==> config.mk <==
export PLATFORM = ihp-sg13g2
export DESIGN_NAME = cpu_controller_flat
export DESIGN_NICKNAME = d
export VERILOG_FILES = /design/src/rtl/cpu_pkg.sv /design/src/rtl/cpu_controller_if.sv /design/src/rtl/cpu_controller_pc_ir_reg.sv /design/src/rtl/cpu_controller.sv /design/src/flat_wrapper.sv
export SDC_FILE = /design/constraint.sdc
export NUM_CORES = 1
export LEC_CHECK = 0
export CAP_MARGIN = 0
export CORE_UTILIZATION = 55
export DETAILED_ROUTE_END_ITERATION = 8
export DONT_BUFFER_PORTS = 1
export PLACE_DENSITY_LB_ADDON = 0.15
export SLEW_MARGIN = 20
export SYNTH_ARGS = -nofsm -noshare
export SYNTH_HDL_FRONTEND = slang
export SYNTH_SLANG_ARGS = --single-unit
==> constraint.sdc <==
create_clock -name clk -period 1.34 [get_ports clk]
set_clock_uncertainty 0.2 [all_clocks]
set_input_delay 0.201 -clock clk [delete_from_list [all_inputs] [get_ports clk]]
set_output_delay 0.201 -clock clk [all_outputs]
set_load 0.005 [all_outputs]
==> src/rtl/cpu_pkg.sv <==
// Shared types and constants for the CPU control unit: opcodes, FSM states, ALU op codes.
package cpu_pkg;

  localparam int PC_W    = 7;
  localparam int DADDR_W = 8;
  localparam int RA_W    = 4;

  typedef enum logic [3:0] {
    OP_NOOP  = 4'h0,
    OP_STORE = 4'h1,
    OP_LOAD  = 4'h2,
    OP_ADD   = 4'h3,
    OP_SUB   = 4'h4,
    OP_HALT  = 4'h5
  } opcode_e;

  typedef enum logic [3:0] {
    S_INIT   = 4'd0,
    S_FETCH  = 4'd1,
    S_DECODE = 4'd2,
    S_NOOP   = 4'd3,
    S_LOAD_A = 4'd4,
    S_LOAD_B = 4'd5,
    S_STORE  = 4'd6,
    S_ADD    = 4'd7,
    S_SUB    = 4'd8,
    S_HALT   = 4'd9
  } state_e;

  localparam logic [2:0] ALU_PASS = 3'b000;
  localparam logic [2:0] ALU_ADD  = 3'b001;
  localparam logic [2:0] ALU_SUB  = 3'b010;

endpackage

==> src/rtl/cpu_controller_if.sv <==
// Bundle of control-unit signals toward ROM, register file, ALU and data memory.
interface cpu_controller_if #(
  parameter int PC_W    = 7,
  parameter int DADDR_W = 8,
  parameter int RA_W    = 4
);
  logic [15:0]        Instr;
  logic [PC_W-1:0]    PcAddr;
  logic [15:0]        IrOut;
  logic [DADDR_W-1:0] DAddr;
  logic               DWrite;
  logic               RfSel;
  logic [RA_W-1:0]    RfWAddr;
  logic               RfWrite;
  logic [RA_W-1:0]    RfRAddrA;
  logic [RA_W-1:0]    RfRAddrB;
  logic [2:0]         AluSel;
  logic               Halted;
  logic [3:0]         StateOut;

  modport master (
    input  Instr,
    output PcAddr, IrOut, DAddr, DWrite, RfSel, RfWAddr, RfWrite,
           RfRAddrA, RfRAddrB, AluSel, Halted, StateOut
  );

  modport slave (
    output Instr,
    input  PcAddr, IrOut, DAddr, DWrite, RfSel, RfWAddr, RfWrite,
           RfRAddrA, RfRAddrB, AluSel, Halted, StateOut
  );
endinterface

==> src/rtl/cpu_controller_pc_ir_reg.sv <==
// Program counter and instruction register; a load captures the ROM word and advances PC.
module pc_ir_reg #(
  parameter int PC_W = 7
) (
  input  logic            clk,
  input  logic            rst_n,
  input  logic            load,
  input  logic [15:0]     instr,
  output logic [PC_W-1:0] pc,
  output logic [15:0]     ir
);
  logic [PC_W-1:0] pc_reg;
  logic [15:0]     ir_reg;

  // PC is exactly PC_W bits wide, so the increment wraps to 0 on its own
  always_ff @(posedge clk or negedge rst_n) begin
    if (!rst_n) begin
      pc_reg <= '0;
      ir_reg <= '0;
    end else if (load) begin
      pc_reg <= pc_reg + 1'b1;
      ir_reg <= instr;
    end
  end

  assign pc = pc_reg;
  assign ir = ir_reg;
endmodule

==> src/rtl/cpu_controller.sv <==
// Moore control unit: fetch/decode/execute sequencer driving RF, ALU and data-memory controls.
module cpu_controller
  import cpu_pkg::*;
(
  input  logic                    clk,
  input  logic                    ResetN,
  cpu_controller_if.master        bus
);
  state_e          state_reg;
  state_e          state_next;
  logic [PC_W-1:0] pc;
  logic [15:0]     ir;

  pc_ir_reg #(.PC_W(PC_W)) u_pc_ir (
    .clk   (clk),
    .rst_n (ResetN),
    .load  (state_reg == S_FETCH),
    .instr (bus.Instr),
    .pc    (pc),
    .ir    (ir)
  );

  always_ff @(posedge clk or negedge ResetN) begin
    if (!ResetN) state_reg <= S_INIT;
    else         state_reg <= state_next;
  end

  // Undefined opcodes behave like NOOP and return straight to FETCH
  always_comb begin
    state_next = state_reg;
    case (state_reg)
      S_INIT:   state_next = S_FETCH;
      S_FETCH:  state_next = S_DECODE;
      S_DECODE: begin
        case (ir[15:12])
          OP_STORE: state_next = S_STORE;
          OP_LOAD:  state_next = S_LOAD_A;
          OP_ADD:   state_next = S_ADD;
          OP_SUB:   state_next = S_SUB;
          OP_HALT:  state_next = S_HALT;
          default:  state_next = S_FETCH;
        endcase
      end
      S_LOAD_A: state_next = S_LOAD_B;
      S_LOAD_B: state_next = S_FETCH;
      S_STORE:  state_next = S_FETCH;
      S_ADD:    state_next = S_FETCH;
      S_SUB:    state_next = S_FETCH;
      S_HALT:   state_next = S_HALT;
      default:  state_next = S_FETCH;
    endcase
  end

  // Outputs decode only state and IR, so reset clears every enable immediately
  always_comb begin
    bus.DAddr    = '0;
    bus.DWrite   = 1'b0;
    bus.RfSel    = 1'b0;
    bus.RfWAddr  = '0;
    bus.RfWrite  = 1'b0;
    bus.RfRAddrA = '0;
    bus.RfRAddrB = '0;
    bus.AluSel   = ALU_PASS;
    bus.Halted   = 1'b0;
    case (state_reg)
      S_STORE: begin
        bus.DAddr    = ir[7:0];
        bus.RfRAddrA = ir[11:8];
        bus.DWrite   = 1'b1;
      end
      S_LOAD_A: begin
        bus.DAddr = ir[7:0];
      end
      S_LOAD_B: begin
        bus.DAddr   = ir[7:0];
        bus.RfSel   = 1'b1;
        bus.RfWAddr = ir[11:8];
        bus.RfWrite = 1'b1;
      end
      S_ADD, S_SUB: begin
        bus.RfRAddrA = ir[11:8];
        bus.RfRAddrB = ir[7:4];
        bus.RfWAddr  = ir[3:0];
        bus.RfWrite  = 1'b1;
        bus.AluSel   = (state_reg == S_ADD) ? ALU_ADD : ALU_SUB;
      end
      S_HALT: begin
        bus.Halted = 1'b1;
      end
      default: ;
    endcase
  end

  assign bus.PcAddr   = pc;
  assign bus.IrOut    = ir;
  assign bus.StateOut = state_reg;
endmodule
==> src/flat_wrapper.sv <==
// flat-port wrapper written by rule: the top's interface ports become plain ports
module cpu_controller_flat import cpu_pkg::*;
  (clk, ResetN, bus_Instr, bus_PcAddr, bus_IrOut, bus_DAddr, bus_DWrite, bus_RfSel, bus_RfWAddr, bus_RfWrite, bus_RfRAddrA, bus_RfRAddrB, bus_AluSel, bus_Halted, bus_StateOut);
  cpu_controller_if bus_i ();
  input  logic clk;
  input  logic ResetN;
  input wire logic [$bits(bus_i.Instr)-1:0] bus_Instr;
  output wire logic [$bits(bus_i.PcAddr)-1:0] bus_PcAddr;
  output wire logic [$bits(bus_i.IrOut)-1:0] bus_IrOut;
  output wire logic [$bits(bus_i.DAddr)-1:0] bus_DAddr;
  output wire logic [$bits(bus_i.DWrite)-1:0] bus_DWrite;
  output wire logic [$bits(bus_i.RfSel)-1:0] bus_RfSel;
  output wire logic [$bits(bus_i.RfWAddr)-1:0] bus_RfWAddr;
  output wire logic [$bits(bus_i.RfWrite)-1:0] bus_RfWrite;
  output wire logic [$bits(bus_i.RfRAddrA)-1:0] bus_RfRAddrA;
  output wire logic [$bits(bus_i.RfRAddrB)-1:0] bus_RfRAddrB;
  output wire logic [$bits(bus_i.AluSel)-1:0] bus_AluSel;
  output wire logic [$bits(bus_i.Halted)-1:0] bus_Halted;
  output wire logic [$bits(bus_i.StateOut)-1:0] bus_StateOut;
  assign bus_i.Instr = bus_Instr;
  assign bus_PcAddr = bus_i.PcAddr;
  assign bus_IrOut = bus_i.IrOut;
  assign bus_DAddr = bus_i.DAddr;
  assign bus_DWrite = bus_i.DWrite;
  assign bus_RfSel = bus_i.RfSel;
  assign bus_RfWAddr = bus_i.RfWAddr;
  assign bus_RfWrite = bus_i.RfWrite;
  assign bus_RfRAddrA = bus_i.RfRAddrA;
  assign bus_RfRAddrB = bus_i.RfRAddrB;
  assign bus_AluSel = bus_i.AluSel;
  assign bus_Halted = bus_i.Halted;
  assign bus_StateOut = bus_i.StateOut;
  cpu_controller u_core (.clk(clk), .ResetN(ResetN), .bus(bus_i));
endmodule
==> impl_metrics.csv, run 1 <==
group,metric,value,unit
grt,grt_usage,7.01,%
cts,clock_path_buffers,2,
timing,finalMaxSlewViolations,0,
grt,first_global_vias,1042,
cts,cts_sinks,27,
floorplanning,dieArea,10500,µm²
cells_and_area,register_area,1330,µm²
floorplanning,initial_core_util,58.1,%
worst_setup_path,rr_startpoint,"u_core.bus.StateOut[0]",
synth,syn-num-nets,145,
synth,syn_area,2490,µm²
floorplanning,die_w,102,µm
route,avgRoutedWirePerCell,34.0,µm
place,dp_hpwl,3950,µm
hold_path,min_path_type,"in2async",
worst_setup_path,required,0.94,ns
cells_and_area,fin_area,2940,µm²
timing,fin_setup_tns,-0.0220,ns
cts,cts_tree,"built",
floorplanning,fp-row-count,17,
synth,ys_seq_area_share,53.1,%
cells_and_area,nets,180,
grt,grt_pass1_wl,7930,µm
route,route.detailed.drc,0,
route,drt-total-wl,5470,µm
grt,antenna_found_initial,0,
cts,postCtsHoldBufs,16,
timing,fmax,739,MHz
timing,finalCritPeriodShare,101,%
outcome,violations,"hold timing, setup timing",
floorplanning,core,4290,µm²
worst_setup_path,cp_num_buf_inv,2,
worst_setup_path,cp_max_fo,8,
timing,setup_viol,3,
grt,top_usage_layer,"Metal2",
grt,grt_util_metal4,0,%
worst_setup_path,crit_slowest_cell,"dfrbpq_2",
power_and_ir_drop,p_per_area,1100,nW/µm²
synth,synth.distinct_cells,26,
cts,cts-htree-levels,2,
cells_and_area,final.fill_count,200,
route,antenna_left,0,
timing,hold_slack,-0.109,ns
route,drtIter0Drc,60,
worst_setup_path,r2r_end,"u_core.u_pc_ir.ir[5]",
synth,synthCells,127,
worst_setup_path,path_class,"reg2out",
power_and_ir_drop,p_leak,0.106,µW
cells_and_area,n_antenna_cell,0,
floorplanning,taps,0,
cts,cts_buffers,5,
cells_and_area,largest_reg_flops,16,
grt,grt_start_max_net_pins,28,
worst_setup_path,cp_slowest_stage_delay,0.26,ns
worst_setup_path,crit_cells,5,
timing,slew_headroom,90.1,%
cells_and_area,final_util,68.5,%
worst_setup_path,setup.worst_path.start_class,"register",
timing,rsz0062_at_grt,"true",
synth,synth-seq-cells,27,
cts,path_clk_slew,0.08,ns
cells_and_area,drive_above_1_share,22.4,%
power_and_ir_drop,ir_worst_vdd,8.55,mV
worst_setup_path,endpoint_kind,"output pin",
grt,grt-ovfl-total,0,
synth,avgSynthCellArea,19.6,µm²
route,dr.pass1.iters,4,
worst_setup_path,crit_family,"flip-flops",
worst_setup_path,r2r_cells,5,
route,vias_per_cell,6.37,
timing,hold_viol_final,27,
worst_setup_path,crit_arrival,0.95,ns
cells_and_area,multi_input_area,1100,µm²
grt,use_metal3,10.4,%
cts,clock-root-buffer,"buf_2",
cts,clock_latency,0.20,ns
worst_setup_path,regToRegSetupSlack,0.08,ns
timing,min_period,1.35,ns
timing,final.setup.worst_slack,-0.0134,ns
outcome,run_status,"finished with violations",
synth,ys.warnings.count,1,
place,portBuffers,0,
flow_run,cap_violations,0,
timing,tightest_slew,0.248,ns
place,place_congestion,0.586,
timing,fanout_violations,0,
floorplanning,die_h,102,µm
grt,gr-usage-metal2,18.8,%
worst_setup_path,path_cells,"and2_2 > a22oi_1 > buf_2 > buf_1 > nor2b_2",
cells_and_area,syn_to_final_growth,17.8,%
place,place_area,2490,µm²
floorplanning,io_pins,72,
worst_setup_path,startpoint,"u_core.bus.StateOut[1]",
route,vias,1025,
==> repair_timing <==
action                                  CTS  global route
pin swaps                                 2             8
endpoints found under the hold margin    43            27
resized for setup                         9            15
endpoints found under the setup margin   17            19
setup buffers                             4             3
==> metal layers <==
metal,wire length [µm],up-vias
Metal5,0,-
Metal4,42,0
Metal3,2270,10
Metal2,3170,494
Metal1,-,521
==> cell usage in the layout, fill, tap and decap left out, drive strengths merged, types with 3 or more instances in the layout <==
cell / count
dlygate4sd3: 16
buf: 23
inv: 6
nand3: 6
dfrbpq: 27
xnor2: 7
nor2: 5
and2: 11
nor3: 6
o21ai: 5
nand4: 4
a22oi: 3
nand2b: 4
nor2b: 13
mux2: 17
==> report_power, final <==
| part | internal (µW) | switching (µW) |
|---|---|---|
| clock | 77.5 | 155 |
| combinational | 648 | 449 |
| sequential | 1610 | 299 |
| total | 2340 | 903 |
==> through the flow <==
stage                     power (µW)  std cells  worst slack [ns]  hold WS [ns]
after floorplan                 2740        127             0.225        0.0680
after global placement          2860        132             0.134        0.0895
after detailed placement        2890        132            0.0882         0.103
after CTS                       3180        158           -0.0113        -0.101
after global routing            3420        161           -0.0790        -0.120
final                           3240        161           -0.0134        -0.109
==> cell usage after synthesis <==
library cell	n	share of area, %
nor2_2	1	0.44
nand2_2	1	0.44
inv_1	5	1.1
nor2_1	4	1.2
buf_2	3	1.1
or4_1	1	0.58
dfrbpq_1	27	53
xor2_1	1	0.58
nor2b_2	2	1.0
o21ai_1	5	1.8
nand4_1	4	1.7
a21o_1	2	1.0
mux2_1	17	12
tielo	1	0.29
nor4_1	1	0.44
xnor2_1	7	4.1
buf_8	1	0.95
nand2b_1	4	1.5
a22oi_1	3	1.3
nand3_1	6	2.2
nor2b_1	11	4.0
buf_1	1	0.29
and4_1	1	0.58
nor3_1	6	2.2
buf_16	1	1.8
and2_1	11	4.0
==> final cells by class <==
class	instances	area share (%)
Sequential cell	27	45.3
Multi-Input combinational cell	88	37.3
Timing Repair Buffer	34	14.5
Clock buffer	5	1.54
Inverter	5	0.926
Tie cell	1	0.247
Clock inverter	1	0.185
==> cells by family (layout without fill, tap and decap cells) <==
family                 Yosys count  count (layout)  share of synthesized area, %
multiplexers                    17              17                          12.4
XOR/XNOR                         8               8                          4.66
other                            1               1                         0.291
AO/OA/AOI/OAI                   10              10                          4.14
AND/OR/NAND/NOR                 53              53                          20.2
flip-flops                      27              27                          53.1
buffers and inverters           11              45                          5.24
==> worst max-delay path by stage <==
stage / end / slack (ns)
CTS: bus_RfWAddr[0] / -0.01
global route: bus_RfRAddrB[3] / -0.08
finish: bus_RfRAddrB[3] / -0.01
detailed placement: bus_RfWAddr[0] / 0.09
global placement: bus_RfWAddr[3] / 0.13
floorplan: bus_RfWAddr[0] / 0.22
Note: power is estimated with default switching activity, not from simulation.
==> run 2, diff against run 1 <==
Settings changed: CTS_BUF_LIST set to sg13g2_buf_8, CTS_CLUSTER_DIAMETER set to 100.
==> impl_metrics.csv, run 2 (synthesis gave the netlist of run 1 again) <==
group,metric,value,unit
power_and_ir_drop,power_frac_comb,30.4,%
power_and_ir_drop,ir_worst_vdd,9.08,mV
cells_and_area,fin_area,2940,µm²
route,metal4WireLength,53,µm
timing,setup_viol,0,
route,route.detailed.drc,0,
route,vias_per_cell,6.55,
outcome,violations,"hold timing",
worst_setup_path,cp_slowest_stage_delay,0.21,ns
cells_and_area,layout_common_cells,"24 x dfrbpq_1, 17 x mux2_1, 16 x dlygate4sd3_1",
cells_and_area,largest_reg_flops,16,
flow_run,cap_violations,0,
worst_setup_path,cp_max_fo,5,
route,antenna_left,0,
worst_setup_path,cp_num_buf_inv,2,
route,avgRoutedWirePerCell,33.3,µm
timing,finalCritPeriodShare,95.6,%
route,wl_metal2,3010,µm
timing,hold_slack,-0.0453,ns
worst_setup_path,crit_family,"buffers and inverters",
route,metal3WireLength,2260,µm
timing,tightest_slew,0.254,ns
power_and_ir_drop,pwr-share-seq,56.1,%
cts,path_clk_slew,0.03,ns
power_and_ir_drop,p_switching,898,µW
cells_and_area,n_antenna_cell,0,
grt,grt_pass1_wl,7920,µm
cts,cts_sinks,27,
power_and_ir_drop,finalPower,3420,µW
timing,hold_viol_final,27,
cells_and_area,syn_to_final_growth,18.0,%
place,portBuffers,0,
worst_setup_path,required,0.94,ns
grt,first_global_vias,1029,
cells_and_area,final_util,68.6,%
worst_setup_path,path_class,"reg2out",
floorplanning,die_w,102,µm
floorplanning,fp-row-count,17,
grt,grt-ovfl-total,0,
timing,min_period,1.28,ns
route,drtIter0Drc,76,
cts,cts_buffers,5,
timing,fanout_violations,0,
power_and_ir_drop,internal_power,2520,µW
hold_path,min_path_type,"in2async",
floorplanning,core,4290,µm²
power_and_ir_drop,p_leak,0.107,µW
worst_setup_path,crit_arrival,0.88,ns
grt,grt_usage,7.14,%
power_and_ir_drop,p_per_area,1160,nW/µm²
route,dr.pass1.iters,4,
worst_setup_path,crit_slowest_cell,"dfrbpq_1",
timing,finalMaxSlewViolations,0,
cts,postCtsHoldBufs,16,
cells_and_area,drive_above_1_share,13.8,%
timing,slew_headroom,89.9,%
route,vias,1048,
worst_setup_path,path_cells,"buf_4 > nor2_2 > a22oi_1 > buf_2 > o21ai_1",
floorplanning,io_pins,72,
timing,rsz0062_at_grt,"false",
cts,clock_path_buffers,2,
floorplanning,dieArea,10500,µm²
cells_and_area,nets,179,
place,place_area,2490,µm²
cts,clock_latency,0.14,ns
cts,cts_tree,"built",
power_and_ir_drop,switching_share,26.3,%
cts,cts-htree-levels,2,
worst_setup_path,regToRegSetupSlack,0.13,ns
place,dp_hpwl,3950,µm
grt,grt_start_max_net_pins,28,
place,place_congestion,0.586,
cts,clock-root-buffer,"buf_8",
floorplanning,die_h,102,µm
worst_setup_path,setup.worst_path.start_class,"register",
power_and_ir_drop,power_frac_clock,13.5,%
grt,antenna_found_initial,0,
cells_and_area,final_common_cell,"dfrbpq_1",
floorplanning,initial_core_util,58.1,%
timing,fmax,781,MHz
route,drt-total-wl,5330,µm
worst_setup_path,endpoint_kind,"output pin",
outcome,run_status,"finished with violations",
floorplanning,taps,0,
timing,fin_setup_tns,0,ns
run 2: through the flow:
stage                     hold WS, ns  setup WS [ns]  cells
final                         -0.0453         0.0588    160
after floorplan                0.0680          0.225    127
after global routing          -0.0479        0.00358    160
after global placement         0.0895          0.134    132
after detailed placement        0.103         0.0882    132
after CTS                     -0.0425        0.00869    157
run 2: routing by layer:
| metal | GRT usage (%) | part of all wire [%] |
|---|---|---|
| Metal5 | 0 | 0 |
| Metal3 | 10.3 | 42 |
| Metal4 | 0 | 0.99 |
| Metal2 | 19.6 | 57 |
run 2: path summary, 6_finish.rpt:
| check | from | endpoint | cells past startpoint |
|---|---|---|---|
| setup reg to reg | u_core.bus.StateOut[0] | u_core.u_pc_ir.ir[1] | 5 |
| min in group clk | u_core.u_pc_ir.pc[3] | u_core.u_pc_ir.pc[3] | 1 |
| hold reg to reg | u_core.u_pc_ir.pc[3] | u_core.u_pc_ir.pc[3] | 1 |
| max in group asynchronous | ResetN | u_core.u_pc_ir.pc[2] | 0 |
| setup / recovery | u_core.bus.StateOut[0] | bus_RfWAddr[1] | 5 |
| hold / removal | ResetN | u_core.u_pc_ir.ir[10] | 0 |
run 2: layout make-up:
cell class | count | area [µm²]
fill | 197 | 1350
sequential | 27 | 1330
multi-input combinational | 88 | 1040
timing repair buffer | 33 | 414
clock buffer | 5 | 118
inverter | 5 | 27.2
tie | 1 | 7.26
clock inverter | 1 | 5.44
run 2: timing repair:
item                       4_1_cts  5_1_grt
pin swaps                        1        5
setup buffers                    3        3
setup endpoints to repair        9       13
hold endpoints to repair        43       27
resized for setup                4        6
run 2: power by group through the flow:
stage,registers (µW),clock network [µW],logic (µW)
6_report,1920,462,1040
5_1_grt,1980,492,1140
4_1_cts,1930,468,1010
3_5_place_dp,1930,0,955
3_3_place_gp,1920,0,936
2_1_floorplan,1830,0,903
==> run 3, diff against run 2 <==
Settings changed: HOLD_SLACK_MARGIN set to 0.08.
Clock period 1.34 ns to 1.5 ns, I/O delays scaled along.
==> impl_metrics.csv, run 3 (synthesis gave the netlist of run 1 again) <==
group,metric,value,unit
cts,clock_path_buffers,2,
cells_and_area,syn_to_final_growth,17.0,%
timing,hold_viol_final,0,
worst_setup_path,endpoint_kind,"output pin",
timing,finalMaxSlewViolations,0,
worst_setup_path,path_cells,"nor2b_2 > a22oi_1 > buf_1 > o21ai_1",
power_and_ir_drop,p_leak,0.110,µW
route,route.detailed.drc,0,
flow_run,cap_violations,0,
timing,rsz0062_at_grt,"false",
place,place_congestion,0.584,
route,vias,979,
cts,path_clk_slew,0.03,ns
floorplanning,core,4290,µm²
cts,cts_tree,"built",
power_and_ir_drop,p_per_area,1030,nW/µm²
cells_and_area,layout_common_cells,"26 x dfrbpq_1, 17 x mux2_1, 17 x dlygate4sd3_1",
worst_setup_path,cp_num_buf_inv,1,
grt,grt-ovfl-total,0,
power_and_ir_drop,p_switching,789,µW
grt,grt_usage,6.95,%
route,dr.pass1.iters,4,
cts,clock-root-buffer,"buf_8",
timing,final.setup.worst_slack,0.0911,ns
timing,hold_slack,0.0991,ns
worst_setup_path,crit_cells,4,
cells_and_area,final_util,68.0,%
route,drt-total-wl,5170,µm
cts,cts-htree-levels,2,
timing,setup_viol,0,
route,metal4WireLength,46,µm
timing,tightest_slew,0.289,ns
grt,antenna_found_initial,0,
power_and_ir_drop,switching_share,26.3,%
worst_setup_path,r2r_cells,5,
place,dp_hpwl,3850,µm
cells_and_area,final.fill_count,183,
route,drtIter0Drc,94,
worst_setup_path,required,1.07,ns
worst_setup_path,path_class,"reg2out",
timing,min_period,1.41,ns
grt,grt_start_max_net_pins,28,
floorplanning,die_w,102,µm
route,metal3WireLength,2220,µm
timing,fmax,710,MHz
route,antenna_left,0,
power_and_ir_drop,power_frac_clock,13.7,%
floorplanning,io_pins,72,
power_and_ir_drop,pwr-share-seq,57.3,%
cts,clock_latency,0.14,ns
power_and_ir_drop,ir_worst_vdd,13.0,mV
cts,cts_sinks,27,
timing,slew_headroom,88.5,%
place,portBuffers,0,
power_and_ir_drop,power_frac_comb,29.0,%
worst_setup_path,crit_family,"flip-flops",
hold_path,min_path_cells,1,
route,vias_per_cell,6.16,
worst_setup_path,cp_max_fo,7,
route,wl_metal2,2910,µm
place,dp_slack,0.196,ns
cells_and_area,nets,178,
cells_and_area,largest_reg_flops,16,
power_and_ir_drop,internal_power,2210,µW
worst_setup_path,setup.worst_path.start_class,"register",
hold_path,min_path_type,"reg2reg",
cells_and_area,final_common_cell,"dfrbpq_1",
floorplanning,dieArea,10500,µm²
floorplanning,die_h,102,µm
grt,grt_pass1_wl,7710,µm
timing,fin_setup_tns,0,ns
grt,first_global_vias,1000,
cells_and_area,n_antenna_cell,0,
floorplanning,fp-row-count,17,
worst_setup_path,crit_slowest_cell,"dfrbpq_1",
timing,fanout_violations,0,
cells_and_area,drive_above_1_share,10.1,%
outcome,run_status,"completed",
cts,cts_buffers,5,
floorplanning,taps,0,
route,avgRoutedWirePerCell,32.5,µm
worst_setup_path,cp_slowest_stage_delay,0.28,ns
floorplanning,initial_core_util,58.1,%
worst_setup_path,crit_arrival,0.98,ns
timing,finalCritPeriodShare,93.9,%
-- run 3: cell count changes in the layout (fill, tap and decap cells not counted) --
cell           delta
buf_2             -1
dfrbpq_1          +2
buf_4             -3
dlygate4sd3_1     +1
buf_1             +2
dfrbpq_2          -2
-- run 3: through the flow --
step | std cells | total power (µW) | area, µm²
after global placement | 129 | 2520 | 2450
after floorplan | 127 | 2440 | 2490
after CTS | 152 | 3000 | 2850
after detailed placement | 129 | 2540 | 2450
after global routing | 159 | 3180 | 2920
final | 159 | 3000 | 2920
-- run 3: worst paths after layout --
path | endpoint | from | slack (ns)
min in group asynchronous | u_core.u_pc_ir.pc[6] | ResetN | 0.54
hold reg to reg | u_core.u_pc_ir.pc[6] | u_core.u_pc_ir.pc[6] | 0.1
hold / removal | u_core.u_pc_ir.pc[6] | u_core.u_pc_ir.pc[6] | 0.1
max in group asynchronous | u_core.u_pc_ir.ir[5] | ResetN | 0.27
setup reg to reg | u_core.u_pc_ir.ir[7] | u_core.bus.StateOut[0] | 0.25
setup / recovery | bus_RfWAddr[2] | u_core.bus.StateOut[3] | 0.09
-- run 3: cell type report --
class,instances,area [µm²],area share [%]
Clock inverter,1,5.44,0.187
Sequential cell,27,1320,45.4
Inverter,5,27.2,0.933
Multi-Input combinational cell,88,1040,35.7
Tie cell,1,7.26,0.249
Clock buffer,5,118,4.04
Timing Repair Buffer,32,392,13.4
-- run 3: power by group through the flow --
stage               logic [µW]  registers (µW)  clock network, µW
finish                     871            1720                411
global placement           788            1730                  0
floorplan                  807            1640                  0
global route               954            1780                444
detailed placement         806            1740                  0
CTS                        846            1730                421
-- run 3: metal layers --
metal | vias up | share of wire, % | track usage (%)
Metal3 | 10 | 43 | 10.2
Metal5 | - | 0 | 0
Metal1 | 518 | - | -
Metal4 | 0 | 0.89 | 0
Metal2 | 451 | 56 | 18.8
-- run 3: worst reg2reg max path, stage by stage (launching register included) --
cell,delay (ns)
dfrbpq_1,0.22
nor2b_2,0.15
buf_1,0.11
nand2_2,0.12
buf_2,0.17
mux2_1,0.16
-- run 3: what timing repair did --
action,in CTS,in global routing
resized for setup,0,4
setup endpoints to repair,0,9
endpoints found under the hold margin,43,0
hold buffers,17,0
setup buffers,0,3
